`src/rtl/vector_mac_stream_if.sv`:
```
// Beat-in / result-out bundle of the streaming dot-product unit.
// The driver of the bus uses master; the MAC core uses slave.
interface vector_mac_stream_if #(
  parameter int LANES          = 8,
  parameter int FEATURE_WIDTH  = 5,
  parameter int WEIGHT_WIDTH   = 5,
  parameter int DOT_PROD_WIDTH = 16
);
  logic                                    clear;
  logic                                    signed_mode;
  logic                                    in_valid;
  logic                                    in_ready;
  logic [LANES-1:0][FEATURE_WIDTH-1:0]     in_feature;
  logic [LANES-1:0][WEIGHT_WIDTH-1:0]      in_weight;
  logic                                    out_valid;
  logic                                    out_ready;
  logic [DOT_PROD_WIDTH-1:0]               dot_product;
  logic                                    overflow;
  logic                                    busy;

  modport master (
    output clear, signed_mode, in_valid, in_feature, in_weight, out_ready,
    input  in_ready, out_valid, dot_product, overflow, busy
  );

  modport slave (
    input  clear, signed_mode, in_valid, in_feature, in_weight, out_ready,
    output in_ready, out_valid, dot_product, overflow, busy
  );
endinterface

```
`src/rtl/vector_mac_stream.sv`:
```
// Streaming row-by-column dot product: LANES products per beat, two-stage
// pipeline (lane sum, then accumulate), saturated result with overflow flag.
module vector_mac_stream #(
  parameter int FEATURE_COLS   = 96,
  parameter int FEATURE_WIDTH  = 5,
  parameter int WEIGHT_WIDTH   = 5,
  parameter int LANES          = 8,
  parameter int DOT_PROD_WIDTH = 16
) (
  input logic                  clk,
  input logic                  reset,
  vector_mac_stream_if.slave   bus
);

  localparam int BEATS  = (FEATURE_COLS + LANES - 1) / LANES;
  localparam int CNT_W  = (BEATS > 1) ? $clog2(BEATS) : 1;
  localparam int ACC_W  = FEATURE_WIDTH + WEIGHT_WIDTH + $clog2(FEATURE_COLS) + 1;
  localparam int PROD_W = FEATURE_WIDTH + WEIGHT_WIDTH + 2;
  localparam int EXT_W  = ACC_W + DOT_PROD_WIDTH + 1;

  localparam logic [CNT_W-1:0]        LAST_BEAT = CNT_W'(BEATS - 1);
  localparam logic signed [EXT_W-1:0] U_MAX = EXT_W'((64'sd1 <<< DOT_PROD_WIDTH) - 64'sd1);
  localparam logic signed [EXT_W-1:0] S_MAX = EXT_W'((64'sd1 <<< (DOT_PROD_WIDTH - 1)) - 64'sd1);
  localparam logic signed [EXT_W-1:0] S_MIN = ~S_MAX;

  typedef enum logic {ST_ACCEPT, ST_DRAIN} state_e;

  state_e                     state_q, state_d;
  logic [CNT_W-1:0]           beat_cnt;
  logic                       mode_q;
  logic                       s1_valid, s1_first, s1_last;
  logic signed [ACC_W-1:0]    s1_sum, acc;
  logic                       out_valid_q, ovf_q;
  logic [DOT_PROD_WIDTH-1:0]  dp_q;

  logic                       accept, beat_mode, first_beat, last_beat;
  logic signed [ACC_W-1:0]    beat_sum;
  logic signed [EXT_W-1:0]    total;
  logic [DOT_PROD_WIDTH-1:0]  sat_val;
  logic                       sat_ovf;

  // clear wins over a beat offered in the same cycle
  assign accept     = bus.in_valid && (state_q == ST_ACCEPT) && !bus.clear;
  assign first_beat = (beat_cnt == '0);
  assign last_beat  = (beat_cnt == LAST_BEAT);
  assign beat_mode  = first_beat ? bus.signed_mode : mode_q;

  always_comb begin : lane_sum
    logic signed [FEATURE_WIDTH:0] f_ext;
    logic signed [WEIGHT_WIDTH:0]  w_ext;
    logic signed [PROD_W-1:0]      prod;
    // NOTE: every always_comb output gets a default first so no path infers a latch.
    f_ext    = '0;
    w_ext    = '0;
    prod     = '0;
    beat_sum = '0;
    for (int l = 0; l < LANES; l++) begin
      f_ext = {beat_mode & bus.in_feature[l][FEATURE_WIDTH-1], bus.in_feature[l]};
      w_ext = {beat_mode & bus.in_weight[l][WEIGHT_WIDTH-1], bus.in_weight[l]};
      prod  = f_ext * w_ext;
      if (int'(beat_cnt) * LANES + l < FEATURE_COLS)
        beat_sum = beat_sum + ACC_W'(prod);
    end
  end

  always_comb begin : next_state
    state_d = state_q;
    unique case (state_q)
      ST_ACCEPT: if (accept && last_beat) state_d = ST_DRAIN;
      ST_DRAIN:  if (out_valid_q && bus.out_ready) state_d = ST_ACCEPT;
      default:   state_d = ST_ACCEPT;
    endcase
    if (bus.clear) state_d = ST_ACCEPT;
  end

  always_ff @(posedge clk or posedge reset) begin
    // NOTE: sequential state uses non-blocking assignments so every register samples pre-edge values.
    if (reset) state_q <= ST_ACCEPT;
    else       state_q <= state_d;
  end

  // Saturate the final sum in the mode latched on this vector's first beat.
  always_comb begin : saturate
    total   = s1_first ? EXT_W'(s1_sum) : EXT_W'(acc) + EXT_W'(s1_sum);
    sat_val = total[DOT_PROD_WIDTH-1:0];
    sat_ovf = 1'b0;
    if (mode_q) begin
      if (total > S_MAX) begin
        sat_val = S_MAX[DOT_PROD_WIDTH-1:0];
        sat_ovf = 1'b1;
      end else if (total < S_MIN) begin
        sat_val = S_MIN[DOT_PROD_WIDTH-1:0];
        sat_ovf = 1'b1;
      end
    end else if (total > U_MAX) begin
      sat_val = U_MAX[DOT_PROD_WIDTH-1:0];
      sat_ovf = 1'b1;
    end
  end

  always_ff @(posedge clk or posedge reset) begin
    // NOTE: datapath registers are reset as well; reset must leave no stale partial sum behind.
    if (reset) begin
      beat_cnt    <= '0;
      mode_q      <= 1'b0;
      s1_valid    <= 1'b0;
      s1_first    <= 1'b0;
      s1_last     <= 1'b0;
      s1_sum      <= '0;
      acc         <= '0;
      out_valid_q <= 1'b0;
      dp_q        <= '0;
      ovf_q       <= 1'b0;
    end else if (bus.clear) begin
      beat_cnt    <= '0;
      s1_valid    <= 1'b0;
      out_valid_q <= 1'b0;
    end else begin
      s1_valid <= accept;
      if (accept) begin
        beat_cnt <= last_beat ? '0 : beat_cnt + 1'b1;
        if (first_beat) mode_q <= bus.signed_mode;
        s1_first <= first_beat;
        s1_last  <= last_beat;
        s1_sum   <= beat_sum;
      end

      if (out_valid_q && bus.out_ready) out_valid_q <= 1'b0;

      if (s1_valid) begin
        acc <= s1_first ? s1_sum : acc + s1_sum;
        if (s1_last) begin
          out_valid_q <= 1'b1;
          dp_q        <= sat_val;
          ovf_q       <= sat_ovf;
        end
      end
    end
  end

  assign bus.in_ready    = (state_q == ST_ACCEPT);
  assign bus.out_valid   = out_valid_q;
  assign bus.dot_product = dp_q;
  assign bus.overflow    = ovf_q;
  assign bus.busy        = (state_q == ST_DRAIN) || (beat_cnt != '0);

endmodule

```
`src/flat_wrapper.sv`:
```
// flat-port wrapper written by rule: the top's interface ports become plain ports
module vector_mac_stream_flat 
#(
  parameter int FEATURE_COLS   = 96,
  parameter int FEATURE_WIDTH  = 5,
  parameter int WEIGHT_WIDTH   = 5,
  parameter int LANES          = 8,
  parameter int DOT_PROD_WIDTH = 16
)
  (clk, reset, bus_clear, bus_signed_mode, bus_in_valid, bus_in_feature, bus_in_weight, bus_out_ready, bus_in_ready, bus_out_valid, bus_dot_product, bus_overflow, bus_busy);
  vector_mac_stream_if #(.LANES(LANES), .FEATURE_WIDTH(FEATURE_WIDTH), .WEIGHT_WIDTH(WEIGHT_WIDTH), .DOT_PROD_WIDTH(DOT_PROD_WIDTH)) bus_i ();
  input logic clk;
  input logic reset;
  input wire logic [$bits(bus_i.clear)-1:0] bus_clear;
  input wire logic [$bits(bus_i.signed_mode)-1:0] bus_signed_mode;
  input wire logic [$bits(bus_i.in_valid)-1:0] bus_in_valid;
  input wire logic [$bits(bus_i.in_feature)-1:0] bus_in_feature;
  input wire logic [$bits(bus_i.in_weight)-1:0] bus_in_weight;
  input wire logic [$bits(bus_i.out_ready)-1:0] bus_out_ready;
  output wire logic [$bits(bus_i.in_ready)-1:0] bus_in_ready;
  output wire logic [$bits(bus_i.out_valid)-1:0] bus_out_valid;
  output wire logic [$bits(bus_i.dot_product)-1:0] bus_dot_product;
  output wire logic [$bits(bus_i.overflow)-1:0] bus_overflow;
  output wire logic [$bits(bus_i.busy)-1:0] bus_busy;
  assign bus_i.clear = bus_clear;
  assign bus_i.signed_mode = bus_signed_mode;
  assign bus_i.in_valid = bus_in_valid;
  assign bus_i.in_feature = bus_in_feature;
  assign bus_i.in_weight = bus_in_weight;
  assign bus_i.out_ready = bus_out_ready;
  assign bus_in_ready = bus_i.in_ready;
  assign bus_out_valid = bus_i.out_valid;
  assign bus_dot_product = bus_i.dot_product;
  assign bus_overflow = bus_i.overflow;
  assign bus_busy = bus_i.busy;
  vector_mac_stream #(.FEATURE_COLS(FEATURE_COLS), .FEATURE_WIDTH(FEATURE_WIDTH), .WEIGHT_WIDTH(WEIGHT_WIDTH), .LANES(LANES), .DOT_PROD_WIDTH(DOT_PROD_WIDTH)) u_core (.clk(clk), .reset(reset), .bus(bus_i));
endmodule
```
`config.mk`:
```
export PLATFORM = ihp-sg13g2
export DESIGN_NAME = vector_mac_stream_flat
export DESIGN_NICKNAME = d
export VERILOG_FILES = /design/src/rtl/vector_mac_stream_if.sv /design/src/rtl/vector_mac_stream.sv /design/src/flat_wrapper.sv
export SDC_FILE = /design/constraint.sdc
export NUM_CORES = 1
export LEC_CHECK = 0
export BUFFER_PORTS_ARGS = -buffer_cell sg13g2_buf_1
export CAP_MARGIN = 20
export CORE_MARGIN = 30
export CORE_UTILIZATION = 50
export DETAILED_ROUTE_END_ITERATION = 6
export PLACE_DENSITY = 0.63
export SLEW_MARGIN = 20
export SYNTH_ARGS = -nofsm -noshare
export SYNTH_HDL_FRONTEND = slang
export SYNTH_SLANG_ARGS = --single-unit
```
`constraint.sdc`:
```
create_clock -name clk -period 11.36 [get_ports clk]
set_clock_uncertainty 0.15 [all_clocks]
set_input_delay 1.704 -clock clk [delete_from_list [all_inputs] [get_ports clk]]
set_output_delay 1.704 -clock clk [all_outputs]
set_load 0.01 [all_outputs]
```
* After elaboration in Yosys (flattened, before gate mapping) *
Index checks and enable logic that the tools add are counted.

storage, ports and cells
  register bits = 63
  word-level logic and storage cells = 109
  input port bits = 86

operators by class
  reduce and logical (&&, ||, !) cells = 12
  add/sub/neg operators = 17
  order comparisons = 11
  eq/ne operators = 1
  bitwise gates (word level) = 18
  multiplexer cells = 31
  $mul = 8

operators by type and width
  kind                                                                             number
  32-bit by 8-bit less-than comparator with 1-bit output (second input constant)   7
  18-bit 2-to-1 mux                                                                9
  18-bit by 12-bit adder with 18-bit output                                        7
  6-bit by 6-bit multiplier with 12-bit output                                     8
  16-bit 2-to-1 mux                                                                4
  35-bit by 16-bit > comparator with 1-bit output (second input constant)          1
  35-bit by 17-bit > comparator with 1-bit output (second input constant)          1
  35-bit by 16-bit less-than comparator with 1-bit output (second input constant)  1
  35-bit 2-to-1 mux                                                                1
  7-bit by 3-bit adder with 8-bit output (second input constant)                   4
  18-bit by 18-bit adder with 19-bit output                                        1
  18-bit adder                                                                     1
  7-bit by 2-bit adder with 8-bit output (second input constant)                   2
  1-bit AND                                                                        16
  1-bit 2-to-1 mux                                                                 13
  4-bit 2-to-1 mux                                                                 3
  7-bit by 1-bit adder with 8-bit output (second input constant)                   1
  7-bit less-than comparator (second input constant)                               1
  4-bit by 1-bit adder with 4-bit output (second input constant)                   1
  4-bit == test (second input constant)                                            1
  1-bit logical AND                                                                4
  4-bit zero test                                                                  1
  2-bit AND reduction                                                              2
  4-bit nonzero test                                                               1
  other kinds (6)                                                                  7

* Longest topological paths before layout *
Gate-level depths: netlist of run 1.

  depth in word-level cells = 19
  depth in mapped cells = 70
  mapped depth without buffers = 50

* Worst setup path after synthesis of run 1 *
Ideal clock, no wire load.

  path kind = input-to-reg
  start = input bus_in_weight[0]
  end = register u_core.s1_sum[16]
  data arrival time = 9321 ps
  stages on the path = 64
  setup time = 119 ps
  slack = 1770 ps
  cell sequence = buf_4 > and2_1 > xnor2_1 > xor2_1 > mux2_1 > buf_2 > a221oi_1 > xnor2_1 > xnor2_1 > buf_4 > mux2_1 > buf_4 > nor2_1 > a221oi_1 > buf_2 > nor3_1 > or2_1 > a21o_1 > [28 not listed] > buf_2 > and3_1 > or3_1 > a21oi_2 > xnor2_1 > xor2_1 > xor2_1 > xnor2_1 > or2_2 > xnor2_1 > xor2_1 > a21o_2 > a21o_2 > a21oi_2 > o21ai_1 > nor2b_1 > a221oi_1 > mux2_1

on the way
  word-level cells in the longest chain between the ends = 16

RTL lines
  item                                              RTL line                  source
  from (decl)                                       flat_wrapper.sv:18        input wire logic [$bits(bus_i.in_weight)-1:0] bus_in_weight;
  6-bit by 6-bit multiplier with 12-bit output (*)  vector_mac_stream.sv:60   prod = f_ext * w_ext;
  18-bit 2-to-1 mux (*)                             vector_mac_stream.sv:61   if (int'(beat_cnt) * LANES + l < FEATURE_COLS)
  18-bit by 12-bit adder with 18-bit output         vector_mac_stream.sv:62   beat_sum = beat_sum + ACC_W'(prod);
  18-bit 2-to-1 mux (*)                             vector_mac_stream.sv:61
  18-bit by 12-bit adder with 18-bit output         vector_mac_stream.sv:62
  18-bit 2-to-1 mux (*)                             vector_mac_stream.sv:61
  18-bit by 12-bit adder with 18-bit output         vector_mac_stream.sv:62
  18-bit 2-to-1 mux (*)                             vector_mac_stream.sv:61
  18-bit by 12-bit adder with 18-bit output         vector_mac_stream.sv:62
  18-bit 2-to-1 mux (*)                             vector_mac_stream.sv:61
  18-bit by 12-bit adder with 18-bit output         vector_mac_stream.sv:62
  18-bit 2-to-1 mux (*)                             vector_mac_stream.sv:61
  18-bit by 12-bit adder with 18-bit output         vector_mac_stream.sv:62
  18-bit 2-to-1 mux (*)                             vector_mac_stream.sv:61
  18-bit by 12-bit adder with 18-bit output         vector_mac_stream.sv:62
  18-bit 2-to-1 mux (*)                             vector_mac_stream.sv:61
  to (signal assigned)                              vector_mac_stream.sv:125  s1_sum <= beat_sum;
  to (decl)                                         vector_mac_stream.sv:32   logic signed [ACC_W-1:0] s1_sum, acc;

Every way passes the cells marked *; elsewhere a longest branch is shown, timed or not.
A chain may end at the register's enable or synchronous reset.

* Final worst setup path of run 1 *
Same ends and word-level chain as after synthesis.

==> impl_metrics.json, run 1 <==
{
  "synth.distinct_cells": 40,
  "die_h_um": 351,
  "synth_area_leaders": "xnor2_1 13%, nand2_1 9.6%, o21ai_1 9.6%",
  "gp_congestion": 0.497,
  "die_w_um": 351,
  "finish.utilization_pct": 49.6,
  "post_drt_wl_per_cell_um": 21.5,
  "fmax_mhz": 94.8,
  "post-route-period-util_pct": 92.9,
  "slowest_stage": "xor2_1",
  "drv_cap": 0,
  "cp-start-kind": "input port",
  "yosysMostFrequentCell": "nand2_1",
  "synth_commonest_cells": "559 x nand2_1, 446 x o21ai_1, 410 x buf_1, 383 x xnor2_1, 350 x nor2_1",
  "tightest_slew_ns": 0.717,
  "drtIter0Drc": 1367,
  "synth_top_area_share_pct": 13.2,
  "yosysSeqAreaShare_pct": 6.85,
  "cts_buffers": 17,
  "grt_antenna_before_repair": 0,
  "cts.clk_slew.worst_paths_ns": 0.02,
  "setup_slack_ns": 0.809,
  "n_fill_cell": 5435,
  "ant_nets": 0,
  "drc_errors": 0,
  "io_pins": 106,
  "layout.cells.non_filler": 3937,
  "rows": 76,
  "routed_via_density": 6.30,
  "diodes": 0,
  "endpoint_kind": "register",
  "grt_pass1_vias": 23800,
  "fin_tns_setup_ns": 0,
  "routed_wl_um": 84700,
  "synth-seq-cells": 59,
  "finalMaxSlewViolations": 0,
  "drive_gt1_share_pct": 1.47,
  "cts_hold_buffers": 0,
  "status": "finished with violations",
  "cts_buffer_depth": 2,
  "pre_cts_ws_ns": 0.473,
  "grt_start_max_net_pins": 17,
  "clockRootBuffer": "buf_16",
  "synth_cells": 4085,
  "port_buffers": 105,
  "dp_hpwl_um": 70800,
  "multi_input_area_um2": 34200,
  "cts_tree": "built",
  "die_area_um2": 123000,
  "critPathMaxFanout": 8,
  "ys_warn_count": 1,
  "initial_core_util_pct": 50.7,
  "tap_cells": 0,
  "area.sequential_um2": 2890,
  "drtPass1Iterations": 5,
  "core_area_um2": 83300,
  "period_needed_ns": 10.55,
  "h-tree-depth": 4,
  "grt_pass1_wl_um": 137000,
  "clkLatencyLatePin_ns": 0.21,
  "setup_viol": 0,
  "cp_data_arrival_time_ns": 10.49,
  "yosys.area.top_type": "xnor2_1",
  "nets": 4020,
  "drv_fanout": 1,
  "dp.cells": 3900,
  "failed_checks": "fanout limit",
  "clock_sinks": 59,
  "grtUsageTotal_pct": 8.62,
  "critPathMaxStageDelay_ns": 0.28,
  "required_ns": 11.30,
  "slew_headroom_pct": 71.4,
  "hp-class": "reg2reg",
  "cpMostUsedCell": "xnor2_1",
  "syn-cell-area_um2": 42200,
  "dr_total_vias": 24800,
  "hold_viol": 0,
  "critPathKind": "in2reg",
  "syn_area_per_cell_um2": 10.3,
  "synthFlopType": "dfrbpq_1",
  "area_delta_synth_final_pct": -2.17,
  "gr-total-overflow": 0,
  "synth.net_count": 4171
}
## path summary, 6_finish.rpt
kind	from	endpoint	slack, ns	cells past startpoint
worst max-delay path	bus_in_weight[0]	u_core.s1_sum[16]	0.81	55
worst min-delay path	u_core.acc[12]	u_core.acc[12]	0.14	2
worst max register to register	u_core.beat_cnt[0]	u_core.s1_sum[16]	1.59	55
worst min register to register	u_core.acc[12]	u_core.acc[12]	0.14	2
max in group asynchronous	reset	u_core.bus.dot_product[11]	8.21	7
min in group asynchronous	reset	u_core.acc[5]	1.74	2
## worst max-delay path: cells and delay by family
family | cells | cell delay, ns
xor gates and xnor gates | 18 | 3.26
AOI/OAI and AO/OA | 14 | 2.10
and+or+nand+nor | 13 | 2.02
buffers and inverters | 6 | 0.79
muxes | 4 | 0.64
## metrics by stage
step	hold WS, ns	area [um2]
final	0.144	41300
after global routing	0.154	41300
after CTS	0.142	41100
after detailed placement	0.135	40300
after global placement	0.132	40300
after floorplan	0.113	42200
## cell type report
type                       count  share of cell area (%)
inverter                     155                    2.06
multi-input combinational   3352                    82.8
sequential                    59                    7.00
timing repair buffer         349                    6.16
clock inverter                 5                  0.0659
clock buffer                  17                    1.87
## registers in the layout, indices dropped and copies added, names as in the netlist
name / count
u_core.mode_q: 1
u_core.beat_cnt: 4
u_core.bus.out_valid: 1
u_core.s1_sum: 14
u_core.s1_first: 1
u_core.bus.overflow: 1
u_core.bus.dot_product: 16
u_core.s1_last: 1
u_core.state_q: 1
u_core.acc: 18
u_core.s1_valid: 1
## kinds of logic after synthesis
group           count (synthesis)  synth area share (%)
xor+xnor                      541                  18.6
flops                          59                  6.85
buf+inv                       674                  12.2
compound gates               1008                  24.1
simple gates                 1732                  35.2
mux                            71                  3.10
## layout by cell type (no fill, tap or decap), types with 109 or more instances in the layout
cell and n:
buf_1 343, nor2_1 350, xor2_1 158, inv_1 159, nand2_1 558, a21oi_1 281, o21ai_1 446, nand2b_1 109
nand3_1 133, xnor2_1 383, nor3_1 119
## routing by layer
| metal | wire length [um] | part of all wire (%) | GRT usage (%) |
|---|---|---|---|
| Metal2 | 43900 | 52 | 20.4 |
| Metal5 | 10 | 0.012 | 0 |
| Metal4 | 1700 | 2.0 | 0.0585 |
| Metal3 | 39100 | 46 | 14.6 |
## timing repair
item	4_1_cts	5_1_grt
setup endpoints to repair	0	3
gates resized for setup	0	7
setup buffers	0	15
Power of run 1 is not shown: default switching activity piles up to over one toggle a cycle in this logic, so the estimate is an artifact.
==> inputs of run 2 (changes only) <==
--- a/config.mk
+++ b/config.mk
@@ -10,6 +10,7 @@
 export CORE_MARGIN = 30
 export CORE_UTILIZATION = 50
 export DETAILED_ROUTE_END_ITERATION = 6
+export MAX_ROUTING_LAYER = Metal4
 export PLACE_DENSITY = 0.63
 export SLEW_MARGIN = 20
 export SYNTH_ARGS = -nofsm -noshare
==> run 2 against run 1 <==
  * The run still ends with fanout limit unresolved
  * Cell count barely moved
  * Sequential share of layout area about the same
  * First-iteration DRC count down 3.3%
  * Worst setup slack improved by 0.049 ns
  * Core utilization about the same
  * Clock-buffer cell count stayed put
  * Via count about the same
  * Sequential cell count is the same
  * Non-clock buffer count is 2 higher
  * Maximum frequency up 0.47%
  * Die area stayed put
  * Register-to-register slack better by 0.07 ns
==> impl_metrics.json, run 2 (same netlist as run 1, synthesis figures left out) <==
{
  "grt_setup_unrepaired": "false",
  "finish.utilization_pct": 49.6,
  "drtPass1Iterations": 5,
  "rows": 76,
  "reg2regPathDepth": 54,
  "cts_buffer_depth": 2,
  "slowest_stage": "xor2_1",
  "grt_use_metal4_pct": 0.0722,
  "critical_path.top_delay_family": "XOR/XNOR gates",
  "status": "finished with violations",
  "final_cell_mix": "558 x nand2_1, 446 x o21ai_1, 383 x xnor2_1",
  "finalMaxSlewViolations": 0,
  "cpMostUsedCell": "xnor2_1",
  "dr_total_vias": 24800,
  "path_buf_inv": 5,
  "cts.clk_slew.worst_paths_ns": 0.02,
  "clkLatencyLatePin_ns": 0.21,
  "clock_sinks": 59,
  "core_area_um2": 83300,
  "routed_wl_um": 84700,
  "critPathMaxStageDelay_ns": 0.27,
  "die_area_um2": 123000,
  "fmax_mhz": 95.2,
  "gp_congestion": 0.616,
  "hold_viol": 0,
  "post_drt_wl_per_cell_um": 21.5,
  "fin_tns_setup_ns": 0,
  "metal2_usage_pct": 20.3,
  "slew_headroom_pct": 71.6,
  "grt_antenna_before_repair": 0,
  "area_delta_synth_final_pct": -2.09,
  "routed_via_density": 6.30,
  "critPathKind": "in2reg",
  "port_buffers": 105,
  "top_usage_layer": "Metal2",
  "hold_slack_ns": 0.141,
  "nets": 4022,
  "io_pins": 106,
  "critPathMaxFanout": 8,
  "drv_fanout": 1,
  "failed_checks": "fanout limit",
  "setup_slack_ns": 0.858,
  "cp_data_arrival_time_ns": 10.44,
  "pre_cts_ws_ns": 0.473,
  "grt_pass1_wl_um": 137000,
  "diodes": 0,
  "die_h_um": 351,
  "drv_cap": 0,
  "drc_errors": 0,
  "cts_buffers": 17,
  "cts_hold_buffers": 0,
  "drtIter0Drc": 1322,
  "gr-total-overflow": 0,
  "cp-start-kind": "input port",
  "tightest_slew_ns": 0.712,
  "initial_core_util_pct": 50.7,
  "h-tree-depth": 4,
  "hold_depth": 2,
  "die_w_um": 351,
  "required_ns": 11.29,
  "ant_nets": 0,
  "period_needed_ns": 10.50,
  "hp-class": "reg2reg",
  "tap_cells": 0,
  "final_common_cell": "nand2_1",
  "endpoint_kind": "register",
  "drive_gt1_share_pct": 1.47,
  "grt_start_max_net_pins": 17,
  "path_depth": 55,
  "clockRootBuffer": "buf_16",
  "dp_hpwl_um": 70800,
  "setup_viol": 0,
  "grtUsageTotal_pct": 11.9,
  "post-route-period-util_pct": 92.4,
  "cts_tree": "built",
  "regMostFlops": "u_core.acc",
  "use_metal3_pct": 14.6,
  "grt_pass1_vias": 24000,
  "largest_reg_flops": 18
}
[run 2: worst min-delay path, cell delays in order, from the launching register on]
cell and delay (ns):
dfrbpq_1 0.18, nand2_1 0.04, o21ai_1 0.04
[run 2: final cells by class]
class | count | area, um2
Fill cell | 5430 | 42000
Sequential cell | 59 | 2890
Clock buffer | 17 | 771
Timing Repair Buffer | 351 | 2570
Clock inverter | 5 | 27.2
Inverter | 155 | 849
Multi-Input combinational cell | 3352 | 34200
[run 2: per-layer routing]
layer	routed length [um]	share of wire, %
Metal5	0	0
Metal2	43500	51
Metal4	2040	2.4
Metal3	39100	46
[run 2: per-stage QoR]
step	instance area (um2)	instances
floorplan	42200	4085
global placement	40300	3900
detailed placement	40300	3900
CTS	41100	3922
global route	41300	3939
finish	41300	3939
[run 2: path summary, 6_finish.rpt]
check | from | end | slack (ns)
max | bus_in_weight[0] | u_core.s1_sum[16] | 0.86
min | u_core.acc[13] | u_core.acc[13] | 0.14
max reg2reg | u_core.beat_cnt[0] | u_core.s1_sum[16] | 1.66
min reg2reg | u_core.acc[13] | u_core.acc[13] | 0.14
max in group asynchronous | reset | u_core.bus.dot_product[11] | 8.20
min in group asynchronous | reset | u_core.acc[5] | 1.76
[run 2: repair_timing]
item / CTS / global route
gates resized for setup: 0 / 8
endpoints found under the setup margin: 0 / 3
setup buffers: 0 / 17
Power of run 2 is left out for the same reason.
